File: src/rtl/ldpc_pkg.sv
// rtl/ldpc_pkg.sv - shared LDPC constants and rotate helpers
package ldpc_pkg;

    localparam int LDPC_Z       = 360;
    localparam int LDPC_SHIFT_W = 9;
    localparam int ROTR_MAX_W   = 512;
    localparam int ROTR_IDX_W   = $clog2(ROTR_MAX_W);

    function automatic int popcount(input logic [31:0] v);
        int n;
        n = 0;
        for (int i = 0; i < 32; i++) begin
            n += int'(v[i]);
        end
        return n;
    endfunction

    // Right rotate of the low w bits of d by amt; bits at and above w read as zero.
    function automatic logic [ROTR_MAX_W-1:0] rotr(input logic [ROTR_MAX_W-1:0] d,
                                                   input int amt, input int w);
        logic [ROTR_MAX_W-1:0] r;
        r = '0;
        for (int j = 0; j < ROTR_MAX_W; j++) begin
            if (j < w) begin
                r[ROTR_IDX_W'(j)] = d[ROTR_IDX_W'((j + amt) % w)];
            end
        end
        return r;
    endfunction

endpackage

File: src/rtl/ldpc_cyclic_shift_stage.sv
// rtl/ldpc_cyclic_shift_stage.sv - one conditional rotate-right stage, optionally registered
module ldpc_cyclic_shift_stage
    import ldpc_pkg::*;
#(
    parameter int WIDTH           = LDPC_Z,
    parameter int TAG_WIDTH       = 16,
    parameter int SHIFT_VAL_WIDTH = LDPC_SHIFT_W,
    parameter int AMOUNT          = 1,
    parameter int REG             = 0
) (
    input  logic                       clk,
    input  logic                       rst_n,
    input  logic                       en,
    input  logic                       up_valid,
    input  logic [WIDTH-1:0]           up_data,
    input  logic [TAG_WIDTH-1:0]       up_tag,
    input  logic [SHIFT_VAL_WIDTH-1:0] up_shift,
    output logic                       dn_valid,
    output logic [WIDTH-1:0]           dn_data,
    output logic [TAG_WIDTH-1:0]       dn_tag,
    output logic [SHIFT_VAL_WIDTH-1:0] dn_shift
);

    localparam int BIT = $clog2(AMOUNT);
    localparam int AMT = AMOUNT % WIDTH;

    logic [WIDTH-1:0] rot_data;

    // An amount equal to WIDTH is an identity rotate (and unreachable since e < WIDTH).
    if (AMT == 0) begin : g_nop
        assign rot_data = up_data;
    end else begin : g_rot
        assign rot_data = up_shift[BIT] ? {up_data[AMT-1:0], up_data[WIDTH-1:AMT]} : up_data;
    end

    if (REG != 0) begin : g_reg
        always_ff @(posedge clk or negedge rst_n) begin
            if (!rst_n) begin
                dn_valid <= 1'b0;
                dn_data  <= '0;
                dn_tag   <= '0;
                dn_shift <= '0;
            end else if (en) begin
                dn_valid <= up_valid;
                dn_data  <= rot_data;
                dn_tag   <= up_tag;
                dn_shift <= up_shift;
            end
        end
    end else begin : g_comb
        logic unused_ctl;
        assign unused_ctl = ^{clk, rst_n, en};
        assign dn_valid   = up_valid;
        assign dn_data    = rot_data;
        assign dn_tag     = up_tag;
        assign dn_shift   = up_shift;
    end

endmodule

File: src/rtl/ldpc_cyclic_shift_pipe.sv
// rtl/ldpc_cyclic_shift_pipe.sv - pipelined cyclic rotator with valid/ready, direction and tag
module ldpc_cyclic_shift_pipe
    import ldpc_pkg::*;
#(
    parameter int          WIDTH           = LDPC_Z,
    parameter int          SHIFT_VAL_WIDTH = LDPC_SHIFT_W,
    parameter logic [31:0] REG_EN          = 32'h124,
    parameter int          TAG_WIDTH       = 16
) (
    input  logic                       clk,
    input  logic                       rst_n,
    input  logic                       in_valid,
    output logic                       in_ready,
    input  logic [WIDTH-1:0]           in_data,
    input  logic [SHIFT_VAL_WIDTH-1:0] in_shift,
    input  logic                       in_dir,
    input  logic [TAG_WIDTH-1:0]       in_tag,
    output logic                       out_valid,
    input  logic                       out_ready,
    output logic [WIDTH-1:0]           out_data,
    output logic [TAG_WIDTH-1:0]       out_tag
);

    localparam int          SW       = SHIFT_VAL_WIDTH;
    localparam logic [31:0] REG_MASK = REG_EN & ((32'd1 << SW) - 32'd1);
    localparam int          L        = popcount(REG_MASK);
    localparam logic [SW:0] W_EXT    = (SW + 1)'(WIDTH);

    if (WIDTH > (1 << SW) || (1 << SW) > 2 * WIDTH) begin : g_bad_param
        $error("ldpc_cyclic_shift_pipe: need WIDTH <= 2**SHIFT_VAL_WIDTH <= 2*WIDTH");
    end

    logic [SW:0]   s_ext;
    logic [SW:0]   s_red;
    logic [SW:0]   e_ext;
    logic [SW-1:0] e;
    logic          en;
    logic          unused_e_msb;
    logic          unused_shift;

    // One conditional subtract suffices because in_shift < 2*WIDTH; left becomes WIDTH - s_r.
    always_comb begin
        s_ext = {1'b0, in_shift};
        s_red = (s_ext >= W_EXT) ? (s_ext - W_EXT) : s_ext;
        e_ext = s_red;
        if (in_dir && (s_red != '0)) begin
            e_ext = W_EXT - s_red;
        end
    end

    assign e            = e_ext[SW-1:0];
    assign unused_e_msb = e_ext[SW];

    for (genvar i = 0; i < SW; i++) begin : g_stage
        logic                 src_valid;
        logic [WIDTH-1:0]     src_data;
        logic [TAG_WIDTH-1:0] src_tag;
        logic [SW-1:0]        src_shift;
        logic                 stage_valid;
        logic [WIDTH-1:0]     stage_data;
        logic [TAG_WIDTH-1:0] stage_tag;
        logic [SW-1:0]        stage_shift;

        if (i == 0) begin : g_head
            assign src_valid = in_valid;
            assign src_data  = in_data;
            assign src_tag   = in_tag;
            assign src_shift = e;
        end else begin : g_link
            assign src_valid = g_stage[i-1].stage_valid;
            assign src_data  = g_stage[i-1].stage_data;
            assign src_tag   = g_stage[i-1].stage_tag;
            assign src_shift = g_stage[i-1].stage_shift;
        end

        ldpc_cyclic_shift_stage #(
            .WIDTH          (WIDTH),
            .TAG_WIDTH      (TAG_WIDTH),
            .SHIFT_VAL_WIDTH(SW),
            .AMOUNT         (1 << i),
            .REG            (int'((REG_MASK >> i) & 32'd1))
        ) u_stage (
            .clk     (clk),
            .rst_n   (rst_n),
            .en      (en),
            .up_valid(src_valid),
            .up_data (src_data),
            .up_tag  (src_tag),
            .up_shift(src_shift),
            .dn_valid(stage_valid),
            .dn_data (stage_data),
            .dn_tag  (stage_tag),
            .dn_shift(stage_shift)
        );
    end

    assign out_valid    = g_stage[SW-1].stage_valid;
    assign out_data     = g_stage[SW-1].stage_data;
    assign out_tag      = g_stage[SW-1].stage_tag;
    assign unused_shift = ^g_stage[SW-1].stage_shift;

    // Whole pipe advances together; a held output freezes every register.
    assign en = out_ready | ~out_valid;

    if (L == 0) begin : g_ready_comb
        assign in_ready = out_ready;
    end else begin : g_ready_pipe
        assign in_ready = en;
    end

endmodule

File: config.mk
export PLATFORM = ihp-sg13g2
export DESIGN_NAME = ldpc_cyclic_shift_pipe
export DESIGN_NICKNAME = d
export VERILOG_FILES = /design/src/rtl/ldpc_pkg.sv /design/src/rtl/ldpc_cyclic_shift_stage.sv /design/src/rtl/ldpc_cyclic_shift_pipe.sv
export SDC_FILE = /design/constraint.sdc
export NUM_CORES = 2
export LEC_CHECK = 0
export ABC_AREA = 1
export BUFFER_PORTS_ARGS = -buffer_cell sg13g2_buf_2
export CORE_AREA = 20 20 546 549
export CTS_CLUSTER_SIZE = 5
export DETAILED_ROUTE_END_ITERATION = 6
export DIE_AREA = 0 0 566 569
export GPL_TIMING_DRIVEN = 1
export PLACE_DENSITY = 0.79
export SLEW_MARGIN = 25
export SYNTH_ARGS = -nofsm -noshare
export SYNTH_HDL_FRONTEND = slang
export SYNTH_SLANG_ARGS = --single-unit
export TNS_END_PERCENT = 10
File: constraint.sdc
create_clock -name clk -period 2.2 [get_ports clk]
set_clock_uncertainty 0.2 [all_clocks]
set_input_delay 0.44 -clock clk [delete_from_list [all_inputs] [get_ports clk]]
set_output_delay 0.44 -clock clk [all_outputs]
set_load 0.02 [all_outputs]
==> summary.json <==
{
  "timing.critical_path.arrival_ps": 2330,
  "most-common-layout-cells": "nand2_1 (3110), nand3_1 (2168), buf_1 (1644)",
  "synth_largest_type_area_fraction": 0.3693,
  "post-layout-total-power_mw": 127.9,
  "detail_route.vias_per_cell": 7.184,
  "whs_path_depth": 2,
  "total_switching_power_mw": 49.79,
  "switching_share": 0.3894,
  "tapcell.inserted": 0,
  "final-hold-violation-count": 0,
  "setup.worst_path.end_class": "flop",
  "port_buffers": 767,
  "post_dp_cell_area_um2": 169900,
  "pwr-share-comb": 0.409,
  "reg2reg_from": "g_stage[5].u_stage.dn_shift[6]",
  "syn2layout_area_growth_pct": 22.94,
  "die_y_um": 569,
  "vdd_ir_drop_max_mv": 50.24,
  "fillers": 13177,
  "diode_insertion_count_for_antenna_repair": 0,
  "clk_path_buf_depth": 4,
  "worst-setup-path-type": "flop to flop",
  "measured_slew_at_the_worst_slew_check_pin_ps": 580.1,
  "cp-startpoint": "g_stage[5].u_stage.dn_shift[6]",
  "syn_inst": 11835,
  "r2r_setup_slack_ps": 0.4,
  "syn_area_um2": 151200,
  "power.leakage_nw": 7176,
  "min_delay_worst_endpoint": "g_stage[8].u_stage.dn_tag[14]",
  "clk_latency_ps": 510,
  "grt_setup_unrepaired": "yes",
  "power_density_nw_per_um2": 687.7,
  "setup_viol": 0,
  "global_route.overflow_total": 0,
  "crit_path_max_fanout": 8,
  "start_util": 0.5476,
  "gr-usage-all-layers": 0.2140,
  "startpoint_type": "flop",
  "cts_tree": "built",
  "pins_over_their_fanout_limit": 1,
  "drive_gt1_frac": 0.1536,
  "postSynthNetCount": 12225,
  "detail-route-antenna-nets": 0,
  "final_max_slew_viol_count": 0,
  "drcViolationCount": 2,
  "clock_power_share": 0.242,
  "part_of_the_yosys_area_used_for_sequential_elements": 0.3693,
  "placer_s_final_routability_congestion_estimate": 0.7868,
  "firstDrtPassIters": 7,
  "maximum_number_of_pins_on_one_net_before_global_route_repair": 17,
  "die-area_um2": 322100,
  "ys_warn_count": 1,
  "worst_hold_startpoint": "g_stage[8].u_stage.dn_tag[14]",
  "most_common_library_cell_in_the_layout_ignoring_fill_and_taps": "nand2_1",
  "part_of_the_cycle_the_worst_path_needs": 0.9998,
  "core-area_um2": 276200,
  "detailroute.via_count": 102970,
  "synth.distinct_cells": 22,
  "run_status": "finished, violations left",
  "post-synth-top-area-cell": "dfrbpq_1",
  "detail_route.wirelength_um": 561500,
  "die-width_um": 566,
  "placement_rows": 139,
  "r2r_end": "g_stage[8].u_stage.dn_data[92]",
  "yosys_register_bits": 1140,
  "hpwl_um": 465700,
  "drt_iter0_markers": 15106,
  "internal-power_mw": 78.06,
  "max_freq_ghz": 0.4546,
  "avgRoutedWirePerCell_um": 39.18,
  "layout.cell_area.non_filler_um2": 185900,
  "seqPwrFrac": 0.349,
  "worst-endpoint-required_ps": 2330,
  "tritoncts.num_buffers": 309,
  "max_slew_margin": 0.7686,
  "worst_r2r_path_depth": 10,
  "layout_nets": 14698,
  "min_period_ps": 2200,
  "grt_first_pass_wirelength_um": 777000,
  "avgSynthCellArea_um2": 12.78,
  "finalCoreUtilization": 0.6733,
  "maxCapViolations": 0,
  "synth_area_leaders": "dfrbpq_1 (37%), nand2_1 (15%), nand3_1 (13%)",
  "worst_hold_path_type": "flop to flop",
  "clkSinkCount": 1140,
  "cts.reportedPaths.clkPinSlew_ps": 20,
  "io-pin-count": 768,
  "violations": "design-rule violations, max-fanout violations",
  "clk_root_buffer_cell": "buf_16",
  "antenna_found_initial": 0,
  "h_tree_depth": 6,
  "grt_pass1_vias": 93151
}
## per-layer routing
layer | track usage | vias up | wire, um
Metal5 | 0.006234 | - | 12200
Metal4 | 0.07091 | 1253 | 101200
Metal3 | 0.3254 | 10152 | 232000
Metal2 | 0.4724 | 46920 | 216100
Metal1 | - | 44645 | -
## through the flow
step / setup WS, ps / setup TNS, ps / hold slack [ps] / instances
2_1_floorplan: 94.16 / 0 / 65.98 / 11835
3_3_place_gp: -880.4 / -246490 / 79.78 / 13940
3_5_place_dp: -1192 / -259670 / 83.54 / 13972
4_1_cts: 1.093 / 0 / 40.73 / 14328
5_1_grt: -47.12 / -567.8 / 94.98 / 14334
6_report: 0.3779 / 0 / 88.46 / 14334
## worst max path at each step
stage / depth (start not counted) / to
floorplan: 21 / g_stage[2].u_stage.dn_data[356]
global placement: 19 / g_stage[2].u_stage.dn_data[5]
detailed placement: 21 / g_stage[2].u_stage.dn_data[180]
CTS: 20 / g_stage[2].u_stage.dn_data[17]
global route: 18 / g_stage[2].u_stage.dn_data[134]
finish: 10 / g_stage[8].u_stage.dn_data[92]
## critical path, stage by stage, from the launching register on
cell      delay (ps)
dfrbpq_1         190
buf_2            150
buf_1            140
buf_2            130
buf_1             90
nand2_1           50
o21ai_1          170
o21ai_1          370
nand2_1          340
nand3_1          160
o21ai_1           70
## power by group through the flow
stage	clock network (mW)	logic (mW)	registers [mW]
3_5_place_dp	0	48.2	44.2
3_3_place_gp	0	47.1	44.0
2_1_floorplan	0	23.5	43.9
5_1_grt	31.6	53.8	45.0
4_1_cts	30.7	49.2	44.3
6_report	31.0	52.3	44.6
## synth_stat cells
cell and instances:
mux2_1 677, buf_2 5, nor2b_1 1, nand3_1 2168, nand2_1 3114, buf_4 86
buf_1 774, a21oi_1 380, inv_2 1, inv_1 1210, nand2b_1 169, nor2_1 86
nor2_2 2, xnor2_1 2, buf_16 41, nor3_1 2, dfrbpq_1 1140, a22oi_1 1
buf_8 82, inv_4 1, nand2_2 361, o21ai_1 1532
## registers in the layout (all words and copies together) (netlist names)
signal	cells
g_stage.u_stage.dn_shift	9
g_stage.u_stage.dn_valid	3
g_stage.u_stage.dn_tag	48
g_stage.u_stage.dn_data	1080
## kinds of logic after synthesis
group | Yosys count | synth area share
AO/OA/AOI/OAI | 1913 | 0.1148
XOR/XNOR | 2 | 0.0001920
buffers and inverters | 2200 | 0.1145
flip-flops | 1140 | 0.3693
multiplexers | 677 | 0.08122
AND/OR/NAND/NOR | 5903 | 0.3201
## cell type report
class                   instances  area [um2]  share of cell area
repair buffers               3150       30060              0.1617
clock buffers                 337       15290             0.08222
multi-input cells            8495       78090              0.4200
flip-flops and latches       1140       55850              0.3004
inverters                    1212        6635             0.03569
## repair_timing
item | in CTS | in global routing
pin swaps | 5 | 27
setup buffers | 4 | 6
resized for setup | 20 | 52
hold buffers | 17 | 0
setup endpoints to repair | 359 | 358
endpoints found under the hold margin | 17 | 0
No activity file was read; power rests on OpenSTA's default activity.
